## config.mk

```make
export PLATFORM = ihp-sg13g2
export DESIGN_NAME = rx_phy_align
export DESIGN_NICKNAME = d
export VERILOG_FILES = /design/src/rtl/sata_define.sv /design/src/rtl/rx_byte_rotate.sv /design/src/rtl/rx_phy_align.sv
export SDC_FILE = /design/constraint.sdc
export NUM_CORES = 1
export LEC_CHECK = 0
export ABC_AREA = 1
export ABC_CLOCK_PERIOD_IN_PS = 1800
export BUFFER_PORTS_ARGS = -buffer_cell sg13g2_buf_2
export CAP_MARGIN = 30
export CORE_MARGIN = 20
export CORE_UTILIZATION = 57
export DETAILED_ROUTE_END_ITERATION = 8
export GPL_ROUTABILITY_DRIVEN = 0
export PLACE_DENSITY = 0.83
export SLEW_MARGIN = 0
export SYNTH_ARGS = -nofsm -noshare
export SYNTH_HDL_FRONTEND = slang
export SYNTH_SLANG_ARGS = --single-unit
```

## constraint.sdc

```tcl
create_clock -name clk_75m -period 1.8 [get_ports clk_75m]
set_clock_uncertainty 0.1 [all_clocks]
set_input_delay 0.36 -clock clk_75m [delete_from_list [all_inputs] [get_ports clk_75m]]
set_output_delay 0.36 -clock clk_75m [all_outputs]
set_load 0.02 [all_outputs]
```

## src/rtl/sata_define.sv

```systemverilog
// Shared SATA link-layer constants: K28.5 comma, ALIGN primitive and PHY alignment FSM states.
package sata_define;

  localparam logic [7:0]  K28_5   = 8'hBC;
  localparam logic [31:0] P_ALIGN = 32'h7B4A4ABC;

  typedef enum logic [1:0] {
    ST_HUNT  = 2'b00,
    ST_CHECK = 2'b01,
    ST_SYNC  = 2'b10
  } phy_state_e;

  // A lane carries a comma only when it is a clean K28.5.
  function automatic logic [3:0] comma_lanes(input logic [31:0] data,
                                             input logic [3:0]  k,
                                             input logic [3:0]  err);
    logic [3:0] m;
    m = '0;
    for (int i = 0; i < 4; i++) begin
      m[i] = k[i] && !err[i] && (data[8*i +: 8] == K28_5);
    end
    return m;
  endfunction

  function automatic logic [1:0] lowest_lane(input logic [3:0] m);
    logic [1:0] lane;
    if (m[0])      lane = 2'd0;
    else if (m[1]) lane = 2'd1;
    else if (m[2]) lane = 2'd2;
    else           lane = 2'd3;
    return lane;
  endfunction

endpackage

```

## src/rtl/rx_byte_rotate.sv

```systemverilog
// Lane-rotation mux: builds the aligned dword (and its K/codeerr flags) from the
// registered previous word and the current word, starting at lane rot of the previous word.
module rx_byte_rotate (
  input  logic [31:0] cur_data,
  input  logic [3:0]  cur_k,
  input  logic [3:0]  cur_err,
  input  logic [31:0] prev_data,
  input  logic [3:0]  prev_k,
  input  logic [3:0]  prev_err,
  input  logic [1:0]  rot,
  output logic [31:0] rot_data,
  output logic [3:0]  rot_k,
  output logic [3:0]  rot_err
);

  always_comb begin
    rot_data = prev_data;
    rot_k    = prev_k;
    rot_err  = prev_err;
    case (rot)
      2'd1: begin
        rot_data = {cur_data[7:0], prev_data[31:8]};
        rot_k    = {cur_k[0], prev_k[3:1]};
        rot_err  = {cur_err[0], prev_err[3:1]};
      end
      2'd2: begin
        rot_data = {cur_data[15:0], prev_data[31:16]};
        rot_k    = {cur_k[1:0], prev_k[3:2]};
        rot_err  = {cur_err[1:0], prev_err[3:2]};
      end
      2'd3: begin
        rot_data = {cur_data[23:0], prev_data[31:24]};
        rot_k    = {cur_k[2:0], prev_k[3]};
        rot_err  = {cur_err[2:0], prev_err[3]};
      end
      default: ;
    endcase
  end

endmodule

```

## src/rtl/rx_phy_align.sv

```systemverilog
// SATA RX byte aligner: hunts for K28.5, qualifies ALIGN primitives, tracks sync loss.
// Optional statistics counters are built only when SATA_RX_ALIGN_STATS_EN is defined.
module rx_phy_align
  import sata_define::*;
#(
  parameter int C_ALIGN_CNT = 3,
  parameter int C_LOSS_CNT  = 4
) (
  input  logic        clk_75m,
  input  logic        host_rst_n,
  input  logic [31:0] gtx_rxdata,
  input  logic [3:0]  gtx_rxdatak,
  input  logic [3:0]  gtx_rxcodeerr,
  output logic [31:0] phy2cs_data,
  output logic        phy2cs_k,
  output logic        phy_sync,
  output logic [1:0]  phy_rot,
  output logic [15:0] code_err_cnt,
  output logic [7:0]  sync_loss_cnt
);

  localparam logic [7:0] ALIGN_TGT = 8'(C_ALIGN_CNT);
  localparam logic [7:0] LOSS_TGT  = 8'(C_LOSS_CNT);

  phy_state_e  state_q, state_d;
  logic [1:0]  rot_q, rot_d;
  logic [31:0] d1_data_q, d1_data_d;
  logic [3:0]  d1_k_q, d1_k_d;
  logic [3:0]  d1_err_q, d1_err_d;
  logic [7:0]  align_cnt_q, align_cnt_d;
  logic [7:0]  loss_cnt_q, loss_cnt_d;
  logic [31:0] out_data_q, out_data_d;
  logic        out_k_q, out_k_d;
  logic        sync_q, sync_d;

  logic [31:0] al_data;
  logic [3:0]  al_k, al_err;
  logic [3:0]  raw_commas, al_commas;
  logic        al_is_align, al_bad_check, al_bad_sync;

  rx_byte_rotate u_rotate (
    .cur_data  (gtx_rxdata),
    .cur_k     (gtx_rxdatak),
    .cur_err   (gtx_rxcodeerr),
    .prev_data (d1_data_q),
    .prev_k    (d1_k_q),
    .prev_err  (d1_err_q),
    .rot       (rot_q),
    .rot_data  (al_data),
    .rot_k     (al_k),
    .rot_err   (al_err)
  );

  // Aligned lane 0 corresponds to raw lane j, so any comma in aligned lanes 1-3 is misplaced.
  assign raw_commas   = comma_lanes(gtx_rxdata, gtx_rxdatak, gtx_rxcodeerr);
  assign al_commas    = comma_lanes(al_data, al_k, al_err);
  assign al_is_align  = (al_data == P_ALIGN) && al_k[0];
  assign al_bad_check = (|al_err) || (|(al_commas & 4'b1110));
  assign al_bad_sync  = (|al_err) || (|al_k[3:1]);

  always_comb begin
    state_d     = state_q;
    rot_d       = rot_q;
    align_cnt_d = align_cnt_q;
    loss_cnt_d  = '0;
    d1_data_d   = gtx_rxdata;
    d1_k_d      = gtx_rxdatak;
    d1_err_d    = gtx_rxcodeerr;
    case (state_q)
      ST_HUNT: begin
        if (|raw_commas) begin
          rot_d       = lowest_lane(raw_commas);
          align_cnt_d = '0;
          state_d     = ST_CHECK;
        end
      end
      ST_CHECK: begin
        if (al_bad_check) begin
          state_d = ST_HUNT;
        end else if (al_is_align) begin
          align_cnt_d = align_cnt_q + 8'd1;
          if (align_cnt_q + 8'd1 == ALIGN_TGT) state_d = ST_SYNC;
        end
      end
      ST_SYNC: begin
        if (al_bad_sync) begin
          if (loss_cnt_q + 8'd1 == LOSS_TGT) begin
            state_d = ST_HUNT;
          end else begin
            loss_cnt_d = loss_cnt_q + 8'd1;
          end
        end
      end
      default: state_d = ST_HUNT;
    endcase

    // Data passes only while staying in SYNC, so the exit cycle already shows zeros.
    sync_d     = (state_d == ST_SYNC);
    out_data_d = '0;
    out_k_d    = 1'b0;
    if ((state_q == ST_SYNC) && (state_d == ST_SYNC)) begin
      out_data_d = al_data;
      out_k_d    = al_k[0];
    end
  end

  always_ff @(posedge clk_75m or negedge host_rst_n) begin
    if (!host_rst_n) begin
      state_q     <= ST_HUNT;
      rot_q       <= '0;
      d1_data_q   <= '0;
      d1_k_q      <= '0;
      d1_err_q    <= '0;
      align_cnt_q <= '0;
      loss_cnt_q  <= '0;
      out_data_q  <= '0;
      out_k_q     <= 1'b0;
      sync_q      <= 1'b0;
    end else begin
      state_q     <= state_d;
      rot_q       <= rot_d;
      d1_data_q   <= d1_data_d;
      d1_k_q      <= d1_k_d;
      d1_err_q    <= d1_err_d;
      align_cnt_q <= align_cnt_d;
      loss_cnt_q  <= loss_cnt_d;
      out_data_q  <= out_data_d;
      out_k_q     <= out_k_d;
      sync_q      <= sync_d;
    end
  end

  assign phy2cs_data = out_data_q;
  assign phy2cs_k    = out_k_q;
  assign phy_sync    = sync_q;
  assign phy_rot     = rot_q;

`ifdef SATA_RX_ALIGN_STATS_EN
  logic [15:0] code_err_cnt_q, code_err_cnt_d;
  logic [7:0]  sync_loss_cnt_q, sync_loss_cnt_d;
  logic        loss_evt;

  assign loss_evt = (state_q == ST_SYNC) && (state_d == ST_HUNT);

  always_comb begin
    code_err_cnt_d  = code_err_cnt_q;
    sync_loss_cnt_d = sync_loss_cnt_q;
    if ((|gtx_rxcodeerr) && (code_err_cnt_q != '1)) code_err_cnt_d = code_err_cnt_q + 16'd1;
    if (loss_evt && (sync_loss_cnt_q != '1)) sync_loss_cnt_d = sync_loss_cnt_q + 8'd1;
  end

  always_ff @(posedge clk_75m or negedge host_rst_n) begin
    if (!host_rst_n) begin
      code_err_cnt_q  <= '0;
      sync_loss_cnt_q <= '0;
    end else begin
      code_err_cnt_q  <= code_err_cnt_d;
      sync_loss_cnt_q <= sync_loss_cnt_d;
    end
  end

  assign code_err_cnt  = code_err_cnt_q;
  assign sync_loss_cnt = sync_loss_cnt_q;
`else
  assign code_err_cnt  = '0;
  assign sync_loss_cnt = '0;
`endif

endmodule

```

# ---- Word level (Yosys, flattened, before mapping)
# Cells that the tools add are included.
dict set report word_totals {
  regBits 94
  in_bits 42
}
dict set report op_classes {
  addsub 2
  eq_ne 19
  mux 22
  reduce_logical 33
}
# op count
set op_table {}
lappend op_table {{32-bit one-hot mux with 3 select lines} 1}
lappend op_table {{8-bit == test, second input constant} 7}
lappend op_table {{8-bit 2-to-1 mux} 6}
lappend op_table {{32-bit by 31-bit == test with 1-bit output, second input constant} 1}
lappend op_table {{32-bit 2-to-1 mux} 1}
lappend op_table {{4-bit one-hot mux with 3 select lines} 2}
lappend op_table {{8-bit by 1-bit adder with 8-bit output, second input constant} 2}
lappend op_table {{1-bit logical AND} 16}
lappend op_table {{2-bit 2-to-1 mux} 8}
lappend op_table {{8-bit one-hot mux with 2 select lines} 1}
lappend op_table {{2-bit == test, second input constant} 4}
lappend op_table {{8-bit by 2-bit == test with 1-bit output, second input constant} 1}
lappend op_table {{8-bit by 3-bit == test with 1-bit output, second input constant} 1}
lappend op_table {{4-bit OR reduction} 2}
lappend op_table {{1-bit logical NOT} 7}
lappend op_table {{2-bit != test, second input constant} 3}
lappend op_table {{2-bit one-hot mux with 3 select lines} 1}
lappend op_table {{3-bit OR reduction} 2}
lappend op_table {{2-bit by 1-bit == test with 1-bit output, second input constant} 2}
lappend op_table {{4-bit AND reduction} 1}
lappend op_table {{2-bit logical NOT} 1}
lappend op_table {{1-bit logical OR} 2}
lappend op_table {{1-bit 2-to-1 mux} 2}
lappend op_table {{2-bit AND reduction} 1}
lappend op_table {{2-bit nonzero test} 1}

# ---- Longest topological paths before layout
# Gate-level depths: netlist of run 1.
dict set report depth {
  ltp_word 12
  ltp_mapped 16
  depth_no_buf 15
}

# ---- Modules after synthesis
# From an unflattened synthesis of run 1, not the netlist that was laid out.
dict set report hier_totals {
  cells_unflattened 765
  area_unflattened_um2 10572.5
}
# mod n_inst cells_per_inst area_per_inst_um2 seq_area_each_um2
set by_module_without_submodules {}
lappend by_module_without_submodules {rx_phy_align 1 398 7047.1 4556.0}
lappend by_module_without_submodules {rx_byte_rotate 1 367 3525.4 0.0}

# ---- Least setup slack after synthesis of run 1
# Ideal clock, no wire load.
dict set report synth_path {
  path_kind {reg2reg}
  from {register rot_q[0], in the netlist phy_rot[0]}
  to {register align_cnt_q[0]}
  arrival_ns 1.378
  t_required_ns 1.582
  slack_ns 0.203
  path_stages_with_launch 15
  synth_period_minus_slack_ns 1.597
  cell_sequence {dfrbpq_1 buf_16 nor2_2 buf_8 nand2_2 nand2_1 nor2_1 nor2_1 nand2_1 nor3_2 nor2b_2 nand2_2 nand2_2 nand2_1 nand2_1}
}
dict set report synth_via {
  elab_chain_len 9
  elab_cells_between_ends 26
  classes_between {eq/ne (9); mux (3); reduce/logical (14)}
}
# element line
set synth_rtl {}
lappend synth_rtl {{start, declared} rx_phy_align.sv:26} ;# logic [1:0] rot_q, rot_d;
lappend synth_rtl {{start signal, assigned} rx_phy_align.sv:121} ;# rot_q <= rot_d;
lappend synth_rtl {{branches (longest 8 deep; another with 32-bit one-hot mux with 3 select lines)} n/a}
lappend synth_rtl {{4-bit AND reduction (no source line) (*)} n/a}
lappend synth_rtl {{end signal, assigned} rx_phy_align.sv:125} ;# align_cnt_q <= align_cnt_d;
lappend synth_rtl {{end, declared} rx_phy_align.sv:30} ;# logic [7:0] align_cnt_q, align_cnt_d;
# Mark *: on every way between the ends.
# A chain may end at the register's enable or synchronous reset.

# ---- Worst setup path in the final report of run 1
dict set report layout_path {
  from {input gtx_rxdata[7]}
  to {register align_cnt_q[1]}
}
dict set report layout_via {
  elab_chain_len 7
  elab_cells_between_ends 18
  classes_between {eq/ne (8); mux (1); reduce/logical (9)}
}
# element line
set layout_rtl {}
lappend layout_rtl {{start, declared} rx_phy_align.sv:11} ;# input logic [31:0] gtx_rxdata,
lappend layout_rtl {{32-bit one-hot mux with 3 select lines} rx_byte_rotate.sv:20} ;# case (rot)
lappend layout_rtl {{8-bit == test} sata_define.sv:20} ;# m[i] = k[i] && !err[i] && (data[8*i +: 8] == K28_5);
lappend layout_rtl {{1-bit logical AND} sata_define.sv:20}
lappend layout_rtl {{3-bit OR reduction} rx_phy_align.sv:58} ;# assign al_bad_check = (|al_err) || (|(al_commas & 4'b1110));
lappend layout_rtl {{1-bit logical OR} rx_phy_align.sv:58}
lappend layout_rtl {{2-bit != test (no source line)} n/a}
lappend layout_rtl {{4-bit AND reduction (no source line) (*)} n/a}
# Every way passes the cells marked *; elsewhere a longest branch is shown, timed or not.

==> results.toml, run 1 <==
[run_status]
run_status = "complete, but fails checks"
failed_checks = "fanout limit"

[clock_tree]
cts.sinks = 93
cts_buffers = 17
root_buffer = "buf_4"
cts.clk_slew.worst_paths_ps = 40
cts_tree = "done"
htree_levels = 4
clk_latency_ps = 340
clk_path_buf_depth = 2

[worst_setup_path]
endpoint_kind = "flip-flop"
worstSetupPathType = "in2reg"
crit_path_max_fanout = 8
cp_data_required_time_ps = 1920
cp_data_arrival_time_ps = 1910
start_kind = "input port"

[pwr]
power_density_mw_per_mm2 = 419.7
p_total_mw = 4.917
leakage_nw = 344.3
ir_worst_vdd_mv = 6.584

[timing]
post-route-period-util_pct = 99.39
tns_ps = 0
hold_viol = 0
slew_headroom_pct = 88.17
fmax_mhz = 559.0
period_minus_slack_ps = 1789
drv_fanout = 1
worstMarginPinSlew_ps = 296.7
fin_ws_ps = 11.00
finalSetupViolCount = 0
slew_violations = 0
rsz0062_at_grt = "true"

[route]
vias = 5124
viasPerCell = 5.849
routed_wl_microns = 21650
drt-initial-drc-count = 427
ant_nets = 0
wl_per_cell_microns = 24.71
dr.pass1.iters = 5
drc = 0

[placed_design]
pre_cts_ws_ps = -33.00
port_buffers = 77
dp_hpwl_microns = 16600
dpl_cell_area_sq_mm = 0.01049

[floorplan]
die_h_microns = 168.3
nWellTaps = 0
boundaryPins = 102
fp.dieW_microns = 168.3
initial_core_util_pct = 58.71
core_sq_mm = 0.01599
num_rows = 33
die_area_sq_mm = 0.02833

[worst_hold_path]
hold_path_class = "in2reg"

[cells_and_area]
nets = 917
area_delta_synth_final_pct = 24.80
multi_input_area_sq_mm = 0.004113
n_antenna_cell = 0
regArea_sq_mm = 0.004560
fillers = 747
drive_gt1_share_pct = 24.09
final_area_sq_mm = 0.01171

[global_routing]
grt_pass1_wl_microns = 31420
grt_max_degree = 17
first_global_vias = 4739
grt_overflow = 0
track_usage_pct = 9.892
grt_antenna_before_repair = 0

[synthesis]
ys_types = 31
synth.cell_area_sq_mm = 0.009386
ys_seq_area_share_pct = 48.54
ys_warn_count = 1
synth_top_area_share_pct = 48.54
synth.area.top_cells = "dfrbpq_1 (49%), nor2_1 (13%), nand2_1 (12%), nand3_1 (4.4%), inv_1 (3.0%)"
syn_inst = 681
syn_avg_cell_area_sq_um = 13.78
ys_seq_elements = 93
synth_top_area_cell = "dfrbpq_1"

[run]
cap_violations = 0
==> cells by family after synthesis <==
logic type,count (synthesis),share of synthesized area [%]
flip-flops,93,48.54
XOR/XNOR,6,0.9279
other,1,0.07733
AND/OR/NAND/NOR,460,39.32
AO/OA/AOI/OAI,20,2.066
buffers and inverters,101,9.066
==> flip-flops by register name (all words and copies together) (netlist names) <==
| name | count |
|---|---|
| phy2cs_data | 32 |
| align_cnt_q | 8 |
| phy2cs_k | 1 |
| state_q | 2 |
| d1_data_q | 32 |
| d1_k_q | 4 |
| loss_cnt_q | 8 |
| d1_err_q | 4 |
| phy_rot | 2 |
==> layout by cell type (no fill, tap or decap), drive strengths merged <==
cell type,netlist,final
inv,55,58
nor3,15,15
nand2b,4,4
a21o,1,1
nand4,3,3
nor4,6,6
nor2b,27,27
nor2,185,185
nand2,168,168
a22oi,5,5
o21ai,7,7
xnor2,2,2
dfrbpq,93,93
a21oi,7,7
tielo,1,24
or2,2,2
dlygate4sd3,0,24
xor2,4,4
and2,4,4
buf,46,191
nand3,46,46
==> what timing repair did <==
item	in CTS	in global routing
setup buffers	0	18
endpoints found under the setup margin	9	44
gates resized for setup	3	64
endpoints found under the hold margin	6	19
hold buffers	6	18
pin swaps	0	18
==> cell usage after synthesis (all sizes together) <==
master,instances
nor2,185
dfrbpq,93
buf,46
xor2,4
o21ai,7
nand2,168
inv,55
tielo,1
a21o,1
or2,2
xnor2,2
nor2b,27
a22oi,5
and2,4
nand3,46
nor4,6
a21oi,7
nor3,15
nand4,3
nand2b,4
==> critical path, cell delays in order <==
cell	delay, ps
dlygate4sd3_1	360
buf_2	80
inv_1	100
nor2_1	70
nor2_1	90
nand2_2	100
nor2_1	70
nand2_1	70
nor2_1	70
nand3_1	110
nor2b_2	110
nand2_2	90
nand2_2	120
nand2_2	90
nand2_2	40
==> worst paths after layout <==
| check | to | cells after the start | startpoint | slack [ps] |
|---|---|---|---|---|
| max in group asynchronous | d1_k_q[2]$_DFF_PN0_ | 3 | host_rst_n | 890 |
| min in group asynchronous | d1_data_q[1]$_DFF_PN0_ | 1 | host_rst_n | 140 |
| max | align_cnt_q[1]$_DFFE_PN0P_ | 15 | gtx_rxdata[7] | 10 |
| max reg2reg | align_cnt_q[1]$_DFFE_PN0P_ | 15 | phy_rot[1]$_DFFE_PN0P_ | 30 |
| min | d1_data_q[20]$_DFF_PN0_ | 1 | gtx_rxdata[20] | 30 |
| min reg2reg | loss_cnt_q[0]$_DFF_PN0_ | 1 | loss_cnt_q[0]$_DFF_PN0_ | 180 |
==> layer usage <==
| metal | routed length, microns | GRT usage (%) |
|---|---|---|
| Metal4 | 1857 | 0.09673 |
| Metal5 | 94 | 0 |
| Metal3 | 9443 | 15.65 |
| Metal2 | 10250 | 24.92 |
==> where the power goes <==
group	internal (mW)	switching [mW]	total [mW]
clock	0.675	0.504	1.18
sequential	2.81	0.0281	2.84
combinational	0.377	0.520	0.898
==> final cells by class <==
type                            instances  share of cell area [%]
Inverter                               55                   2.695
Clock inverter                          3                  0.1394
Timing Repair Buffer                  198                   18.29
Multi-Input combinational cell        486                   35.11
Clock buffer                           17                   3.346
Sequential cell                        93                   38.92
Tie cell                               24                   1.487
==> per-stage QoR <==
| step | std cells | utilization (%) | hold WS [ps] |
|---|---|---|---|
| 3_5_place_dp | 816 | 65.59 | 168.6 |
| 3_3_place_gp | 816 | 65.59 | 156.0 |
| 2_1_floorplan | 704 | - | 146.3 |
| 4_1_cts | 842 | 68.79 | 1.892 |
| 6_report | 876 | 73.27 | 30.28 |
| 5_1_grt | 876 | 73.27 | -5.509 |
Power figures use the tool's default switching activity.
==> inputs of run 2 (changes only) <==
--- a/config.mk
+++ b/config.mk
@@ -14,7 +14,7 @@
 export DETAILED_ROUTE_END_ITERATION = 8
 export GPL_ROUTABILITY_DRIVEN = 0
 export PLACE_DENSITY = 0.83
-export SLEW_MARGIN = 0
+export REMOVE_ABC_BUFFERS = 1
 export SYNTH_ARGS = -nofsm -noshare
 export SYNTH_HDL_FRONTEND = slang
 export SYNTH_SLANG_ARGS = --single-unit
==> results.toml, run 2 (same netlist as run 1, synthesis figures left out) <==
[route]
wl_metal3_microns = 9572
viasPerCell = 5.856
drt-initial-drc-count = 408
drt-metal2-wl_microns = 10350
routed_wl_microns = 21800
wl_metal4_microns = 1811
wl_per_cell_microns = 25.08
drc = 0
dr.pass1.iters = 5
vias = 5089
ant_nets = 0

[placed_design]
dpl_cell_area_sq_mm = 0.01033
dp_hpwl_microns = 16690
pre_cts_ws_ps = -64.75
port_buffers = 77

[run]
cap_violations = 0

[timing]
post-route-period-util_pct = 98.51
finalSetupViolCount = 0
fin_ws_ps = 26.73
fmax_mhz = 563.9
period_minus_slack_ps = 1773
slew_violations = 0
worstMarginPinSlew_ps = 232.3
slew_headroom_pct = 90.74
drv_fanout = 1
hold_viol = 0
whs_ps = 20.25

[cells_and_area]
n_antenna_cell = 0
fin_util_pct = 72.80
mostFrequentLayoutCells = "nor2_1 (146), nand2_1 (123), dfrbpq_1 (90)"
final_area_sq_mm = 0.01164
area_delta_synth_final_pct = 23.99
layout_commonest_cell = "nor2_1"
drive_gt1_share_pct = 25.78
nets = 910

[worst_hold_path]
hold_path_class = "in2reg"
min_to = "d1_data_q[7]$_DFF_PN0_"
hold_depth = 1
hp-start = "gtx_rxdata[7]"

[clock_tree]
htree_levels = 4
cts.clk_slew.worst_paths_ps = 40
clk_latency_ps = 340
cts_tree = "done"
cts.sinks = 93
root_buffer = "buf_4"
clk_path_buf_depth = 2
cts_buffers = 17

[worst_setup_path]
cp_data_arrival_time_ps = 1900
cp_data_required_time_ps = 1920
reg2reg_to = "align_cnt_q[5]$_DFFE_PN0P_"
r2r_cells = 17
start_kind = "flip-flop"
reg2reg_slack_ps = 30
crit_path_max_fanout = 8
worstSetupPathType = "reg2reg"
endpoint_kind = "flip-flop"
r2r-start = "phy_rot[1]$_DFFE_PN0P_"

[pwr]
ir_worst_vdd_mv = 6.226
power_density_mw_per_mm2 = 421.6
p_total_mw = 4.906
leakage_nw = 355.0

[floorplan]
die_h_microns = 168.3
num_rows = 33
initial_core_util_pct = 58.71
nWellTaps = 0
core_sq_mm = 0.01599
fp.dieW_microns = 168.3
die_area_sq_mm = 0.02833
boundaryPins = 102

[global_routing]
track_usage_pct = 9.899
grt_overflow = 0
first_global_vias = 4776
grt_max_degree = 17
grt_antenna_before_repair = 0
grt_pass1_wl_microns = 31580

[run_status]
run_status = "complete, but fails checks"
failed_checks = "fanout limit"
[run 2: how the worst max path moves through the flow]
stage	startpoint	end	slack [ps]	cells past startpoint
after floorplan	phy_rot[0]$_DFFE_PN0P_	align_cnt_q[0]$_DFFE_PN0P_	-460	14
after global placement	phy_rot[1]$_DFFE_PN0P_	phy2cs_data[7]$_DFF_PN0_	4	14
after detailed placement	phy_rot[0]$_DFFE_PN0P_	align_cnt_q[5]$_DFFE_PN0P_	-60	14
after CTS	phy_rot[1]$_DFFE_PN0P_	align_cnt_q[5]$_DFFE_PN0P_	10	16
after global routing	phy_rot[0]$_DFFE_PN0P_	align_cnt_q[6]$_DFFE_PN0P_	-60	16
final	phy_rot[1]$_DFFE_PN0P_	align_cnt_q[5]$_DFFE_PN0P_	30	17
[run 2: routing by layer]
metal	track usage, %	up-vias	part of all wire, %
Metal2	24.28	2264	47
Metal1	-	2512	-
Metal4	0.4998	6	8.3
Metal5	0	-	0.28
Metal3	15.86	307	44
[run 2: critical path: stages (launching register included)]
cell      delay, ps
dfrbpq_2        210
buf_8            90
inv_4            40
nand2_2         140
buf_8           130
nor2_2           60
nor2_2           40
nand2_2          50
buf_1            90
nand2_1          70
nor2_1           70
nand3_1         110
nand2_1          70
nor2_2           50
nand2_2          50
nand2_2         170
nand2_1          70
nand2_1          50
[run 2: repair_timing]
action                     CTS  global route
hold endpoints to repair     1            14
setup endpoints to repair   18            37
hold buffers                 1            14
setup buffers                0            34
pin swaps                    0            28
gates cloned                 0             0
gates resized for setup      8            81
[run 2: report_power, final]
part	internal [mW]	switching, mW
combinational	0.364	0.532
clock	0.675	0.494
sequential	2.81	0.0288
[run 2: cell type report]
cell class              count  area (sq um)
tie cells                  24         174.2
multi-input cells         486          4171
clock buffers              17         391.9
repair buffers            191          2007
fillers                   723          4349
flip-flops and latches     93          4561
clock inverters             3         16.33
inverters                  55         315.7
[run 2: per-stage QoR]
stage	TNS, ps	cells
final	0	869
after global routing	-1101	869
after CTS	0	821
after detailed placement	-405.1	800
after global placement	0	800
after floorplan	-17110	658
==> inputs of run 3 (changes only) <==
--- a/config.mk
+++ b/config.mk
@@ -10,10 +10,10 @@
 export BUFFER_PORTS_ARGS = -buffer_cell sg13g2_buf_2
 export CAP_MARGIN = 30
 export CORE_MARGIN = 20
-export CORE_UTILIZATION = 57
+export CORE_UTILIZATION = 55
 export DETAILED_ROUTE_END_ITERATION = 8
 export GPL_ROUTABILITY_DRIVEN = 0
-export PLACE_DENSITY = 0.83
+export PLACE_DENSITY = 0.8
 export REMOVE_ABC_BUFFERS = 1
 export SYNTH_ARGS = -nofsm -noshare
 export SYNTH_HDL_FRONTEND = slang
==> results.toml, run 3 (same netlist as run 1, synthesis figures left out) <==
[worst_setup_path]
path_cells = "buf_8 > inv_8 > nor2_2 > buf_8 > nand2_2 > nand2_1 > nor2_2 > nor2_1 > nand2_1 > nor3_2 > nor2b_2 > nand2_2 > nand2_2 > buf_8 > nand2_2 > nand2_2"
crit_path_max_fanout = 6
cp_data_arrival_time_ps = 1860
reg2reg_slack_ps = 60
path_buf_inv = 4
cp_top_family = "simple AND/OR/NAND/NOR gates"
r2r-start = "phy_rot[1]$_DFFE_PN0P_"
slowest_delay_ps = 220
cp_data_required_time_ps = 1920
worstSetupPathType = "reg2reg"
cp_common_cell = "nand2_2"
start_kind = "flip-flop"
reg2reg_to = "align_cnt_q[6]$_DFFE_PN0P_"
endpoint_kind = "flip-flop"
r2r_cells = 16
crit_slowest_cell = "dfrbpq_2"

[timing]
whs_ps = 20.92
worstMarginPinSlew_ps = 280.7
rsz0062_at_grt = "true"
slew_headroom_pct = 88.80
hold_viol = 0
period_minus_slack_ps = 1739
fmax_mhz = 575.1
post-route-period-util_pct = 96.61
finalSetupViolCount = 0
drv_fanout = 1
slew_violations = 0

[clock_tree]
cts_tree = "done"
cts.sinks = 93
root_buffer = "buf_4"
cts.clk_slew.worst_paths_ps = 40
htree_levels = 4
clk_latency_ps = 340
clk_path_buf_depth = 2
cts_buffers = 17

[floorplan]
nWellTaps = 0
fp.dieW_microns = 170.6
die_area_sq_mm = 0.02912
num_rows = 33
core_sq_mm = 0.01623
boundaryPins = 102
initial_core_util_pct = 57.84
die_h_microns = 170.6

[worst_hold_path]
hp-start = "gtx_rxdata[7]"
min_to = "d1_data_q[7]$_DFF_PN0_"
hold_path_class = "in2reg"
hold_depth = 1

[cells_and_area]
n_antenna_cell = 0
mostFrequentLayoutCells = "nor2_1 (156), nand2_1 (117), buf_2 (101)"
layout_commonest_cell = "nor2_1"
nets = 916
drive_gt1_share_pct = 26.51
layout.cells.non_filler = 875
area_delta_synth_final_pct = 24.14
fin_util_pct = 71.81

[route]
dr.pass1.iters = 5
drc = 0
ant_nets = 0
vias = 4993
wl_per_cell_microns = 24.68
drt-initial-drc-count = 424
routed_wl_microns = 21590
viasPerCell = 5.706

[global_routing]
first_global_vias = 4832
grt_overflow = 0
grt_pass1_wl_microns = 32120
grt_antenna_before_repair = 0
track_usage_pct = 9.822
grt_max_degree = 17

[pwr]
power_density_mw_per_mm2 = 421.1
combPwrFrac_pct = 18.1
seq_power_share_pct = 57.8
leakage_nw = 365.6
ir_worst_vdd_mv = 7.671
intPower_mw = 3.843
switchingPower_mw = 1.064
switching_share_pct = 21.68
p_clk_share_pct = 24.1

[placed_design]
dp_hpwl_microns = 16930
port_buffers = 77
dp_cells = 813

[run]
cap_violations = 0

[run_status]
failed_checks = "fanout limit"
run_status = "complete, but fails checks"
-- run 3: changes by cell type in the layout (fill, tap and decap cells not counted), moves of 2 or more --
cell           delta
buf_1             -7
buf_2            +15
dlygate4sd3_1     +2
nor2_2           -10
nand2_2           +6
nand2_1           -6
buf_8             -5
nor2_1           +10
-- run 3: area by class of cell --
cell class / instances / area (sq um)
Fill cell: 764 / 4574
Sequential cell: 93 / 4561
Multi-Input combinational cell: 486 / 4164
Timing Repair Buffer: 197 / 2021
Clock buffer: 17 / 391.9
Inverter: 55 / 323.0
Tie cell: 24 / 174.2
Clock inverter: 3 / 16.33
-- run 3: through the flow --
step	power, mW	worst slack [ps]	setup TNS (ps)	cell area (sq um)
detailed placement	3.608	-67.85	-382.6	10450
global placement	3.590	17.61	0	10450
finish	4.907	61.04	0	11650
CTS	4.795	26.90	0	10940
floorplan	3.263	-459.3	-17110	9016
global route	5.058	-50.61	-384.4	11650
-- run 3: worst max-delay path by stage --
| stage | from | to | slack (ps) | cells after the start |
|---|---|---|---|---|
| after detailed placement | phy_rot[0]$_DFFE_PN0P_ | align_cnt_q[6]$_DFFE_PN0P_ | -70 | 14 |
| after floorplan | phy_rot[0]$_DFFE_PN0P_ | align_cnt_q[0]$_DFFE_PN0P_ | -460 | 14 |
| after CTS | phy_rot[0]$_DFFE_PN0P_ | phy2cs_data[6]$_DFF_PN0_ | 30 | 14 |
| after global routing | phy_rot[0]$_DFFE_PN0P_ | align_cnt_q[6]$_DFFE_PN0P_ | -50 | 16 |
| after global placement | phy_rot[0]$_DFFE_PN0P_ | align_cnt_q[4]$_DFFE_PN0P_ | 20 | 14 |
| final | phy_rot[1]$_DFFE_PN0P_ | align_cnt_q[6]$_DFFE_PN0P_ | 60 | 16 |
-- run 3: power by group through the flow --
stage	sequential (mW)	clock [mW]	combinational (mW)
2_1_floorplan	2.88	0	0.387
3_3_place_gp	2.86	0	0.730
3_5_place_dp	2.86	0	0.747
4_1_cts	2.83	1.20	0.758
5_1_grt	2.84	1.27	0.954
6_report	2.84	1.18	0.889
-- run 3: per-layer routing --
metal	wire length [microns]	up-vias	global-route usage, %
Metal5	36	-	0
Metal4	1084	6	0.4423
Metal3	9590	202	15.85
Metal2	10880	2273	23.98
Metal1	-	2512	-
-- run 3: what timing repair did --
| item | in CTS | in global routing |
|---|---|---|
| gates resized for setup | 4 | 78 |
| pin swaps | 2 | 24 |
| endpoints found under the hold margin | 3 | 14 |
| hold buffers | 3 | 14 |
| setup buffers | 2 | 24 |
| endpoints found under the setup margin | 19 | 43 |
